--- src/rtl/forth_seq.sv ---
// Fetch/decode sequencer for the 16-bit stack CPU: owns the PC, decodes ROM words
// into tos_comb/tos_mem strobes and stack requests. Optional macro: SEQ_STACK_CHECK_EN.
module forth_seq #(
  parameter int width       = 16,
  parameter int iaddr_width = 13,
  parameter int RESET_PC    = 0,
  parameter int PDEPTH      = 16,
  parameter int RDEPTH      = 16
) (
  input  logic                   clk,
  input  logic                   reset,
  input  logic                   run,
  output logic                   halted,
  output logic [iaddr_width-1:0] iaddr,
  input  logic [width-1:0]       instr,
  input  logic [width-1:0]       TOS,
  input  logic                   TOS_is_zero,
  input  logic [width-1:0]       rstack_top,
  output logic [width-1:0]       imm,
  output logic                   rstack_sel,
  output logic                   zero_arg,
  output logic [1:0]             logic_op,
  output logic                   sub,
  output logic                   adder_sel,
  output logic                   shift_sel,
  output logic                   zero_sel,
  output logic                   reg_sel,
  output logic                   imm_sel,
  output logic                   mem_read,
  output logic                   mem_write,
  output logic                   pstack_push,
  output logic                   pstack_pop,
  output logic                   rstack_push,
  output logic                   rstack_pop,
  output logic [width-1:0]       rstack_din,
  output logic                   fault
);

  localparam logic [1:0] S_HALT  = 2'd0;
  localparam logic [1:0] S_FETCH = 2'd1;
  localparam logic [1:0] S_EXEC  = 2'd2;

  logic [1:0]             r_state;
  logic [iaddr_width-1:0] r_pc;
  logic [iaddr_width-1:0] w_pc_inc;
  logic [iaddr_width-1:0] w_pc_next;
  logic [iaddr_width-1:0] w_target;
  logic                   w_p_push;
  logic                   w_p_pop;
  logic                   w_r_push;
  logic                   w_r_pop;
  logic                   w_fault_now;
  logic                   w_start_ok;
  logic                   w_unused;

  assign halted   = (r_state == S_HALT);
  assign iaddr    = r_pc;
  assign w_pc_inc = r_pc + 1'b1;
  assign w_target = instr[iaddr_width-1:0];

  always_comb begin
    // NOTE: every output gets a default first so no path through the decode infers a latch.
    imm        = '0;
    rstack_sel = 1'b0;
    zero_arg   = 1'b0;
    logic_op   = 2'b00;
    sub        = 1'b0;
    adder_sel  = 1'b0;
    shift_sel  = 1'b0;
    zero_sel   = 1'b0;
    reg_sel    = 1'b0;
    imm_sel    = 1'b0;
    mem_read   = 1'b0;
    mem_write  = 1'b0;
    w_p_push   = 1'b0;
    w_p_pop    = 1'b0;
    w_r_push   = 1'b0;
    w_r_pop    = 1'b0;
    rstack_din = '0;
    w_pc_next  = w_pc_inc;

    if (r_state != S_EXEC) begin
      // HOLD (TOS | 0) lets a pending memory read land in TOS_r after @.
      zero_arg = 1'b1;
      logic_op = 2'b01;
    end else if (instr[15]) begin
      imm      = width'(instr[14:0]);
      imm_sel  = 1'b1;
      w_p_push = 1'b1;
    end else begin
      case (instr[14:13])
        2'b00: begin
          zero_arg  = 1'b1;
          logic_op  = 2'b01;
          w_pc_next = w_target;
        end
        2'b01: begin
          reg_sel = 1'b1;
          w_p_pop = 1'b1;
          if (TOS_is_zero) w_pc_next = w_target;
        end
        2'b10: begin
          zero_arg   = 1'b1;
          logic_op   = 2'b01;
          w_r_push   = 1'b1;
          rstack_din = width'(w_pc_inc);
          w_pc_next  = w_target;
        end
        default: begin
          case (instr[11:8])
            4'd1:  reg_sel = 1'b1;
            4'd2:  begin reg_sel = 1'b1; rstack_sel = 1'b1; end
            4'd3:  adder_sel = 1'b1;
            4'd4:  begin adder_sel = 1'b1; sub = 1'b1; end
            4'd5:  logic_op = 2'b00;
            4'd6:  logic_op = 2'b01;
            4'd7:  logic_op = 2'b10;
            4'd8:  logic_op = 2'b11;
            4'd9:  shift_sel = 1'b1;
            4'd10: begin zero_sel = 1'b1; logic_op = 2'b11; end
            4'd11: begin zero_arg = 1'b1; logic_op = 2'b01; mem_read = 1'b1; end
            4'd12: begin mem_write = 1'b1; reg_sel = 1'b1; end
            default: begin zero_arg = 1'b1; logic_op = 2'b01; end
          endcase

          case (instr[7:6])
            2'b01:   w_p_push = 1'b1;
            2'b10:   w_p_pop  = 1'b1;
            default: ;
          endcase

          // Return overrides the rstack delta so push and pop never collide.
          if (instr[12]) begin
            w_r_pop   = 1'b1;
            w_pc_next = rstack_top[iaddr_width-1:0];
          end else begin
            case (instr[5:4])
              2'b01:   w_r_push = 1'b1;
              2'b10:   w_r_pop  = 1'b1;
              default: ;
            endcase
          end

          if (instr[3]) rstack_din = TOS;
        end
      endcase
    end
  end

`ifdef SEQ_STACK_CHECK_EN
  localparam int PD_W = $clog2(PDEPTH + 1);
  localparam int RD_W = $clog2(RDEPTH + 1);

  logic [PD_W-1:0] r_pdepth;
  logic [RD_W-1:0] r_rdepth;
  logic            r_fault;
  logic            w_p_ovf;
  logic            w_p_unf;
  logic            w_r_ovf;
  logic            w_r_unf;

  assign w_p_ovf = w_p_push && (r_pdepth == PD_W'(PDEPTH));
  assign w_p_unf = w_p_pop  && (r_pdepth == '0);
  assign w_r_ovf = w_r_push && (r_rdepth == RD_W'(RDEPTH));
  assign w_r_unf = w_r_pop  && (r_rdepth == '0);

  assign pstack_push = w_p_push & ~w_p_ovf;
  assign pstack_pop  = w_p_pop  & ~w_p_unf;
  assign rstack_push = w_r_push & ~w_r_ovf;
  assign rstack_pop  = w_r_pop  & ~w_r_unf;

  assign w_fault_now = w_p_ovf | w_p_unf | w_r_ovf | w_r_unf;
  assign w_start_ok  = ~r_fault;
  assign fault       = r_fault;
  assign w_unused    = ^rstack_top[width-1:iaddr_width];

  // Stack requests only exist in EXEC, so depth tracking follows the gated strobes.
  always_ff @(posedge clk or posedge reset) begin
    if (reset) begin
      r_pdepth <= '0;
      r_rdepth <= '0;
      r_fault  <= 1'b0;
    end else if (r_state == S_EXEC) begin
      r_pdepth <= r_pdepth + PD_W'(pstack_push) - PD_W'(pstack_pop);
      r_rdepth <= r_rdepth + RD_W'(rstack_push) - RD_W'(rstack_pop);
      if (w_fault_now) r_fault <= 1'b1;
    end
  end
`else
  assign pstack_push = w_p_push;
  assign pstack_pop  = w_p_pop;
  assign rstack_push = w_r_push;
  assign rstack_pop  = w_r_pop;
  assign w_fault_now = 1'b0;
  assign w_start_ok  = 1'b1;
  assign fault       = 1'b0;
  assign w_unused    = ^{rstack_top[width-1:iaddr_width], PDEPTH[0], RDEPTH[0]};
`endif

  // NOTE: sequential state uses non-blocking assignments so every register samples pre-edge values.
  always_ff @(posedge clk or posedge reset) begin
    if (reset) begin
      r_state <= S_HALT;
      r_pc    <= iaddr_width'(RESET_PC);
    end else begin
      case (r_state)
        S_HALT:  if (run && w_start_ok) r_state <= S_FETCH;
        S_FETCH: r_state <= S_EXEC;
        S_EXEC: begin
          if (w_fault_now) begin
            r_state <= S_HALT;
          end else begin
            r_pc    <= w_pc_next;
            r_state <= run ? S_FETCH : S_HALT;
          end
        end
        default: r_state <= S_HALT;
      endcase
    end
  end

endmodule

--- config.mk ---
export PLATFORM = asap7
export DESIGN_NAME = forth_seq
export DESIGN_NICKNAME = d
export VERILOG_FILES = /design/src/rtl/forth_seq.sv
export SDC_FILE = /design/constraint.sdc
export NUM_CORES = 1
export LEC_CHECK = 0
export BUFFER_PORTS_ARGS = -buffer_cell BUFx2_ASAP7_75t_R
export CORE_ASPECT_RATIO = 1.2
export CORE_UTILIZATION = 44
export CORNER = TC
export CTS_CLUSTER_DIAMETER = 20
export DETAILED_ROUTE_END_ITERATION = 6
export GPL_ROUTABILITY_DRIVEN = 0
export PLACE_DENSITY = 0.79
export SETUP_SLACK_MARGIN = 10.0
export SYNTH_ARGS = -nofsm -noshare
export SYNTH_HDL_FRONTEND = slang
export SYNTH_SLANG_ARGS = --single-unit
--- constraint.sdc ---
# times in ps, capacitances in fF
create_clock -name clk -period 290 [get_ports clk]
set_input_delay 43.5 -clock clk [delete_from_list [all_inputs] [get_ports clk]]
set_output_delay 43.5 -clock clk [all_outputs]
set_load 2 [all_outputs]
==> impl_metrics.ini, run 1 <==
[synth]
netlist_area_um2 = 30.9
synth-main-ff-cell = DFFASRHQNx1_ASAP7_75t_R
synth_top_area_share = 0.184
synth.lib_cells_used.distinct = 35
synth-warning-count = 1
yosysTopAreaCell = DFFASRHQNx1_ASAP7_75t_R
synth_seq_cells = 15
postSynthAreaPerCell_um2 = 0.110
post-synth-top-count-cell = AND2x2_ASAP7_75t_R
synthesized_netlist_cell_count = 281
synthArstFlopShare = 1.00
synth_area_leaders = DFFASRHQNx1_ASAP7_75t_R 18%, AND2x2_ASAP7_75t_R 12%, AO21x1_ASAP7_75t_R 7.6%, AND3x1_ASAP7_75t_R 6.2%, AO32x1_ASAP7_75t_R 6.0%
synthTopCellsByCount = 43 x AND2x2_ASAP7_75t_R, 28 x INVx1_ASAP7_75t_R, 27 x AO21x1_ASAP7_75t_R, 25 x BUFx2_ASAP7_75t_R, 22 x AND3x1_ASAP7_75t_R
seq_area_frac_synth = 0.184

[worst_setup_path]
worst-r2r-cell-count = 6
worst-setup-path-type = flop to output pin
worst_setup_path_start_kind = flop
worst-endpoint-arrival_ps = 318
r2r_end = iaddr[6]
crit_path_end_kind = output pin
critical_path.max_fanout = 6
r2r_start = iaddr[3]
worst_path_required_ps = 247
worst-r2r-setup-slack_ps = -12

[sta]
worstMarginPinSlew_ps = 136
worst_hold_slack_ps = 12.6
hold_viol_final = 0
final-setup-viol-count = 36
final.setup_skew_ps = 3.96
grt_setup_unrepaired = yes
min_period_over_period = 1.25
highest_achievable_clock_rate_mhz = 2770
slew-limit-headroom = 0.577
report.final.slew_viol_count = 0
fin_crit_ps = 361
setup_ws_ps = -71.3

[route]
drt_wl_total_um = 1140
highest-signal-layer = M5
m4WireLength_um = 179
m3RoutedLength_um = 557
via_density_per_instance = 7.32
drcViolationCount = 0
route.detailed.wl_per_inst_um = 2.29
detail_route.first_pass.iterations = 4
dr_total_vias = 3654
final_antenna_net_count = 0
first_iter_violations = 82
m2_length_um = 322

[clock_tree]
clk-insertion-delay-late_ps = 45
clockBufferDepth = 2
cts_hold_buffers = 0
cts_sinks = 15
ctsHtreeMaxLevel = 1
clock_root_cell = BUFx2_ASAP7_75t_R
path_clk_slew_ps = 30
cts_tree = done
cts_inserted_buffers = 3

[status]
outcome = finished with violations
failed_checks = negative setup slack

[final_layout]
antenna-diode-count = 0
areaGrowthSynthToFinish_pct = 58.9
fin_util = 0.724
filler_instances = 327
design.final.nets = 486
final_area_um2 = 49.1
layout_cell_share_with_drive_strength_beyond_1 = 0.591

[grt]
grt_pass1_vias = 3420
global_route.usage.total = 0.126
grt.overflow.total = 0
grt_first_pass_wirelength_um = 1700
grt_start_max_net_pins = 22

[placement]
detailed_place_hpwl_um = 811
numPortBuffers = 109
detailed_place.area_um2 = 42.6

[pwr]
peak_ir_drop_on_the_vdd_network_v = 0.00191
leakage_nw = 54.5
post-layout-total-power_uw = 427
power_density_nw_per_um2 = 8690

[hold_path]
worstHoldStart = run
timing.hold.worst_endpoint = r_state[0]
worstHoldPathType = input pin to flop
timing.hold.worst_path_depth = 2

[die]
die_area_um2 = 108
placementRows = 33
floorplan.die.width_um = 9.65
initial_utilization = 0.455
pin_count = 115
die_height_um = 11.2
core-area_um2 = 67.8

[run]
maxCapViolations = 0
## how the worst max path moves through the flow
stage,cells past startpoint,start,endpoint
after floorplan,7,iaddr[1],rstack_din[12]
after global placement,6,iaddr[7],rstack_din[12]
after detailed placement,6,iaddr[7],rstack_din[12]
after CTS,7,iaddr[1],rstack_din[9]
after global routing,7,iaddr[3],rstack_din[9]
final,7,iaddr[3],rstack_din[9]
## what timing repair did
action	4_1_cts	5_1_grt
setup endpoints to repair	51	51
gates resized for setup	123	13
pin swaps	29	19
gates cloned	1	0
endpoints found under the hold margin	0	0
setup buffers	12	11
## power breakdown
part | internal, mW | switching [mW] | total (mW) | leakage (nW)
Clock | 0.0251 | 0.0212 | 0.0463 | 0.512
Combinational | 0.149 | 0.141 | 0.290 | 51.4
Sequential | 0.0785 | 0.0118 | 0.0902 | 2.62
## layout by cell type, fill, tap and decap left out, types with 9 or more instances in the layout
cell / count
AND2x2_ASAP7_75t_R: 21
AND2x4_ASAP7_75t_R: 22
AND3x1_ASAP7_75t_R: 19
AO21x1_ASAP7_75t_R: 27
AO32x1_ASAP7_75t_R: 16
BUFx2_ASAP7_75t_R: 68
BUFx3_ASAP7_75t_R: 53
BUFx6f_ASAP7_75t_R: 41
DFFASRHQNx1_ASAP7_75t_R: 15
INVx1_ASAP7_75t_R: 26
OA21x2_ASAP7_75t_R: 11
OR3x1_ASAP7_75t_R: 9
TIEHIx1_ASAP7_75t_R: 15
## flip-flops by register name, summed over array words and instances, names as in the netlist
| register | count |
|---|---|
| iaddr | 13 |
| r_state | 2 |
## worst max-delay path, stage by stage, from the launching register on
cell	delay (ps)
DFFASRHQNx1_ASAP7_75t_R	66
OR4x1_ASAP7_75t_R	48
BUFx6f_ASAP7_75t_R	25
OR3x1_ASAP7_75t_R	31
XNOR2x2_ASAP7_75t_R	29
AO32x1_ASAP7_75t_R	32
AND2x2_ASAP7_75t_R	23
BUFx6f_ASAP7_75t_R	17
## logic make-up (layout without fill, tap and decap cells)
logic type | count (synthesis) | in the layout | synth area share
flip-flops | 15 | 15 | 0.184
XOR/XNOR | 10 | 10 | 0.0519
AO/OA/AOI/OAI | 94 | 94 | 0.347
AND/OR/NAND/NOR | 104 | 104 | 0.303
adder cells (fa/ha/maj) | 1 | 1 | 0.00425
buffers and inverters | 55 | 192 | 0.106
other | 2 | 17 | 0.00283
## routing by layer
layer  vias to the layer above  global-route usage
M5                           0              0.0580
M4                          74              0.0489
M7                           -                   0
M2                        1845               0.243
M3                         424               0.263
M6                           0                   0
M1                        1311                   -
## metrics by stage
stage	setup slack [ps]	cells	TNS [ps]
after floorplan	-38.4	296	-111
after CTS	-68.7	494	-754
after global placement	-22.8	478	-95.0
after detailed placement	-28.0	478	-128
final	-71.3	499	-850
after global routing	-76.1	499	-1083
## cell type report
cell class	instances	area, um^2	share of cell area
clock buffers	4	0.423	0.00861
inverters	28	1.25	0.0255
multi-input cells	209	23.6	0.481
flip-flops and latches	15	5.69	0.116
well taps	66	1.92	0.0392
tie cells	17	0.744	0.0151
repair buffers	160	15.5	0.315
No activity file was read; power rests on OpenSTA's default activity.
==> run 2: changes to the inputs <==
==> constraint.sdc (replaced) <==
# times in ps, capacitances in fF
create_clock -name clk -period 290 [get_ports clk]
set_input_delay 43.5 -clock clk [delete_from_list [all_inputs] [get_ports clk]]
set_output_delay 43.5 -clock clk [all_outputs]
set_load 10 [all_outputs]
==> run 2 against run 1 <==
  * The run still ends with negative setup slack unresolved
  * Worst setup slack got worse by 8.7 ps
  * Core utilization up 9.0 points
  * Global-route usage grew 1.4 points
  * Power is 24% higher
  * Die area is the same
  * Critical path type unchanged
  * Critical endpoint unchanged
==> impl_metrics.ini, run 2 (synthesis results as in run 1) <==
[clock_tree]
clock_root_cell = BUFx2_ASAP7_75t_R
cts_tree = done
cts_hold_buffers = 0
path_clk_slew_ps = 32
cts_inserted_buffers = 3
cts_sinks = 15
ctsHtreeMaxLevel = 1
clockBufferDepth = 2
clk-insertion-delay-late_ps = 46

[sta]
final-setup-viol-count = 48
highest_achievable_clock_rate_mhz = 2700
min_period_over_period = 1.28
slew-limit-headroom = 0.576
setup_ws_ps = -80.0
worst_hold_slack_ps = 11.5
hold_viol_final = 0
final.setup_skew_ps = 3.89
report.final.slew_viol_count = 0
fin_crit_ps = 370
setup_total_negative_slack_ps = -1366
grt_setup_unrepaired = yes
worstMarginPinSlew_ps = 136

[worst_setup_path]
launch_point_of_the_critical_path = iaddr[3]
r2r_start = iaddr[3]
crit_cells = 7
slowest_delay_ps = 67
worst_path_required_ps = 247
worst-setup-path-type = flop to output pin
worst-endpoint-arrival_ps = 327
timing.critical_path.to = rstack_din[9]
critical_path.max_fanout = 6
r2r_end = iaddr[6]
worst-r2r-cell-count = 8
critPathSlowestCell = DFFASRHQNx1_ASAP7_75t_R
worst-r2r-setup-slack_ps = -35
worstPathCellList = OR4x1 -> BUFx6f -> OR3x1 -> XNOR2x2 -> AO32x1 -> AND2x4 -> BUFx12f
crit_path_end_kind = output pin
worst_setup_path_start_kind = flop
critical_path.n_buffers_inverters = 2
cp_top_family = simple AND/OR/NAND/NOR gates

[placement]
detailed_place_hpwl_um = 848
detailed_place.area_um2 = 44.4
numPortBuffers = 109

[status]
failed_checks = negative setup slack
outcome = finished with violations

[die]
placementRows = 33
floorplan.die.width_um = 9.65
die_area_um2 = 108
pin_count = 115
core-area_um2 = 67.8
initial_utilization = 0.455
die_height_um = 11.2

[route]
detail_route.first_pass.iterations = 4
via_density_per_instance = 7.33
route.detailed.wl_per_inst_um = 2.48
drcViolationCount = 0
drt_wl_total_um = 1280
dr_total_vias = 3788
final_antenna_net_count = 0
first_iter_violations = 84

[final_layout]
final_common_cell = BUFx2_ASAP7_75t_R
number_of_flip_flops_under_the_largest_register_name = 13
design.final.nets = 504
final_area_um2 = 55.2
layout_cell_share_with_drive_strength_beyond_1 = 0.614
antenna-diode-count = 0
areaGrowthSynthToFinish_pct = 78.8
commonest_cells_after_routing_fill_and_taps_aside = 65 x BUFx2_ASAP7_75t_R, 53 x BUFx3_ASAP7_75t_R, 36 x BUFx6f_ASAP7_75t_R

[pwr]
power_density_nw_per_um2 = 9570
leakage_nw = 71.9
post-layout-total-power_uw = 529
peak_ir_drop_on_the_vdd_network_v = 0.00236

[grt]
grt_pass1_vias = 3585
grt_first_pass_wirelength_um = 1860
global_route.usage.total = 0.140
grt_start_max_net_pins = 16
grt.overflow.total = 0

[run]
maxCapViolations = 0

[hold_path]
worstHoldPathType = input pin to flop
## run 2: cell count changes in the layout (fill, tap and decap cells not counted), moves of 2 or more
cell	delta
BUFx12f_ASAP7_75t_R	+26
BUFx6f_ASAP7_75t_R	-5
AND2x2_ASAP7_75t_R	-3
AND2x4_ASAP7_75t_R	+3
BUFx2_ASAP7_75t_R	-3
INVx1_ASAP7_75t_R	-2
INVx2_ASAP7_75t_R	+2
## run 2: timing repair
action / CTS / global route
gates cloned: 2 / 0
endpoints found under the setup margin: 51 / 54
gates resized for setup: 195 / 12
pin swaps: 31 / 16
setup buffers: 19 / 16
## run 2: worst min-delay path by stage
stage                     start         end  slack [ps]  depth (start not counted)
after floorplan             run  r_state[0]          49                          1
after global placement      run  r_state[0]          66                          2
after detailed placement    run  r_state[0]          66                          2
after CTS                   run  r_state[0]          13                          2
after global routing        run  r_state[0]          10                          2
final                       run  r_state[0]          11                          2
## run 2: cell type report
type / instances / area, um^2
Tap cell: 66 / 1.92
Fill cell: 271 / 12.6
Multi-Input combinational cell: 209 / 23.9
Inverter: 28 / 1.28
Sequential cell: 15 / 5.69
Clock buffer: 4 / 0.423
Timing Repair Buffer: 178 / 21.3
Tie cell: 17 / 0.744
## run 2: metal layers
layer  vias up  GRT usage  routed length, um
M1        1347          -                  -
M7           -          0                  0
M2        1923      0.263                350
M3         432      0.308                649
M5           0     0.0462                 74
M4          86     0.0614                206
M6           0          0                  0
## run 2: per-stage QoR
| stage | util | worst slack, ps | cells |
|---|---|---|---|
| after floorplan | - | -46.2 | 296 |
| after global placement | 0.655 | -30.7 | 489 |
| after detailed placement | 0.655 | -35.4 | 489 |
| after CTS | 0.800 | -75.6 | 510 |
| after global routing | 0.814 | -84.7 | 517 |
| final | 0.814 | -80.0 | 517 |
## run 2: worst register-to-register path, delay by kind of cell, from the launching register on
| kind | cells | stage delay, ps |
|---|---|---|
| DFF | 1 | 67 |
| buffers and inverters | 3 | 64 |
| AOI/OAI and AO/OA | 2 | 65 |
| and+or+nand+nor | 3 | 129 |
## run 2: power breakdown
part / switching (mW) / internal, mW
clock network: 0.0228 / 0.0251
registers: 0.0114 / 0.0784
logic: 0.219 / 0.172
total: 0.253 / 0.276
==> run 3: changes to the inputs <==
--- a/config.mk
+++ b/config.mk
@@ -6,14 +6,16 @@
 export NUM_CORES = 1
 export LEC_CHECK = 0
 export BUFFER_PORTS_ARGS = -buffer_cell BUFx2_ASAP7_75t_R
+export CELL_PAD_IN_SITES_DETAIL_PLACEMENT = 2
+export CELL_PAD_IN_SITES_GLOBAL_PLACEMENT = 2
 export CORE_ASPECT_RATIO = 1.2
-export CORE_UTILIZATION = 44
+export CORE_UTILIZATION = 25
 export CORNER = TC
 export CTS_CLUSTER_DIAMETER = 20
 export DETAILED_ROUTE_END_ITERATION = 6
 export GPL_ROUTABILITY_DRIVEN = 0
-export PLACE_DENSITY = 0.79
-export SETUP_SLACK_MARGIN = 10.0
+export PLACE_DENSITY_LB_ADDON = 0.1
+export SETUP_SLACK_MARGIN = 15.0
 export SYNTH_ARGS = -nofsm -noshare
 export SYNTH_HDL_FRONTEND = slang
 export SYNTH_SLANG_ARGS = --single-unit
==> run 3 against run 2 <==
  * The run still ends with negative setup slack unresolved
  * Global-route usage shrank 4.2 points
  * Non-clock buffer count is 3 lower
  * Clock skew shrank 1.0 ps
  * Core utilization is 35 points lower
  * Register-to-register slack worse by 14 ps
  * Worst setup slack lost 4.9 ps
  * Worst hold slack worse by 2.9 ps
  * Die area increased by 60%
  * Final cell count is 3.7% higher
==> impl_metrics.ini, run 3 (synthesis results as in run 1) <==
[pwr]
power_density_nw_per_um2 = 9420
peak_ir_drop_on_the_vdd_network_v = 0.00380
post-layout-total-power_uw = 526
leakage_nw = 71.4

[worst_setup_path]
worst-setup-path-type = flop to output pin
worst_path_required_ps = 247
worst-r2r-setup-slack_ps = -49
cp_top_family = simple AND/OR/NAND/NOR gates
worst_setup_path_start_kind = flop
critical_path.n_buffers_inverters = 2
worst-r2r-cell-count = 8
crit_path_end_kind = output pin
r2r_end = iaddr[6]
worstPathCellList = OR4x1 -> BUFx6f -> OR3x1 -> XNOR2x2 -> AO32x1 -> AND2x4 -> BUFx12f
worst-endpoint-arrival_ps = 331
critical_path.max_fanout = 7
critPathSlowestCell = DFFASRHQNx1_ASAP7_75t_R
r2r_start = iaddr[3]
slowest_delay_ps = 65

[status]
failed_checks = negative setup slack
outcome = finished with violations

[die]
core-area_um2 = 120
floorplan.die.width_um = 12.1
die_height_um = 14.2
pin_count = 115
initial_utilization = 0.258
die_area_um2 = 172
placementRows = 44

[sta]
report.final.slew_viol_count = 0
slew-limit-headroom = 0.536
final.setup_skew_ps = 2.87
hold_viol_final = 0
highest_achievable_clock_rate_mhz = 2670
setup_ws_ps = -84.9
worstMarginPinSlew_ps = 148
worst_hold_slack_ps = 8.52
fin_crit_ps = 375
final-setup-viol-count = 47
grt_setup_unrepaired = yes
min_period_over_period = 1.29

[clock_tree]
cts_tree = done
path_clk_slew_ps = 21
cts_sinks = 15
clk-insertion-delay-late_ps = 52
cts_hold_buffers = 0
ctsHtreeMaxLevel = 1
cts_inserted_buffers = 3
clock_root_cell = BUFx4_ASAP7_75t_R
clockBufferDepth = 2

[final_layout]
commonest_cells_after_routing_fill_and_taps_aside = 61 x BUFx2_ASAP7_75t_R, 54 x BUFx3_ASAP7_75t_R, 30 x BUFx6f_ASAP7_75t_R
areaGrowthSynthToFinish_pct = 80.8
antenna-diode-count = 0
instances_no_fill = 536
design.final.nets = 501
filler_instances = 804
layout_cell_share_with_drive_strength_beyond_1 = 0.621
final_common_cell = BUFx2_ASAP7_75t_R
number_of_flip_flops_under_the_largest_register_name = 13

[grt]
grt.overflow.total = 0
grt_start_max_net_pins = 16
grt_pass1_vias = 3649
grt_first_pass_wirelength_um = 2090
global_route.usage.total = 0.0980

[placement]
numPortBuffers = 109
placed_cells_incl_taps = 513
placement.setup.worst_slack_ps = -40.0
detailed_place_hpwl_um = 1060

[route]
drt_wl_total_um = 1430
drcViolationCount = 0
first_iter_violations = 65
route.detailed.wl_per_inst_um = 2.67
detail_route.first_pass.iterations = 4
via_density_per_instance = 6.84
final_antenna_net_count = 0
dr_total_vias = 3664

[hold_path]
timing.hold.worst_endpoint = r_state[0]
timing.hold.worst_path_depth = 2
worstHoldPathType = input pin to flop
worstHoldStart = run

[run]
maxCapViolations = 0
[run 3: cell types whose count changed in the layout (fill, tap and decap cells not counted), moves of 2 or more]
cell / change
BUFx4_ASAP7_75t_R: +2
BUFx2_ASAP7_75t_R: -4
BUFx6f_ASAP7_75t_R: -6
BUFx4f_ASAP7_75t_R: +3
[run 3: worst max path at each step]
stage,slack (ps),cells after the start,to,startpoint
2_1_floorplan,-46,7,rstack_din[12],iaddr[1]
3_3_place_gp,-37,7,rstack_din[9],iaddr[3]
3_5_place_dp,-40,7,rstack_din[9],iaddr[3]
4_1_cts,-83,7,rstack_din[9],iaddr[1]
5_1_grt,-89,7,rstack_din[8],iaddr[3]
6_report,-85,7,rstack_din[9],iaddr[3]
[run 3: layer usage]
| metal | up-vias | wire (um) | global-route usage | part of all wire |
|---|---|---|---|---|
| M1 | 1341 | - | - | - |
| M2 | 2026 | 518 | 0.200 | 0.36 |
| M3 | 236 | 706 | 0.211 | 0.49 |
| M4 | 61 | 149 | 0.0372 | 0.10 |
| M5 | 0 | 55 | 0.0242 | 0.038 |
| M6 | 0 | 0 | 0 | 0 |
| M7 | - | 0 | 0 | 0 |
[run 3: final cells by class]
class | instances | area [um^2] | area share
tap | 88 | 2.57 | 0.0459
inverter | 28 | 1.31 | 0.0235
sequential | 15 | 5.69 | 0.102
tie | 17 | 0.744 | 0.0133
timing repair buffer | 175 | 21.0 | 0.376
multi-input combinational | 209 | 24.1 | 0.431
clock buffer | 4 | 0.510 | 0.00914
[run 3: through the flow]
step	area, um^2	TNS [ps]	util
global placement	45.3	-267	0.377
finish	55.9	-1675	0.466
detailed placement	45.3	-293	0.377
CTS	54.0	-1456	0.450
floorplan	32.6	-185	-
global route	55.9	-1940	0.466
[run 3: where the power goes]
part           total, mW  switching (mW)  internal [mW]  leakage [nW]
combinational      0.381           0.217          0.164          68.1
sequential        0.0902          0.0115         0.0787          2.62
clock             0.0557          0.0226         0.0331         0.665
[run 3: what timing repair did]
item / CTS / global route
cloned: 1 / 0
resized for setup: 185 / 20
hold endpoints to repair: 0 / 0
endpoints found under the setup margin: 52 / 53
setup buffers: 10 / 14
pin swaps: 27 / 14
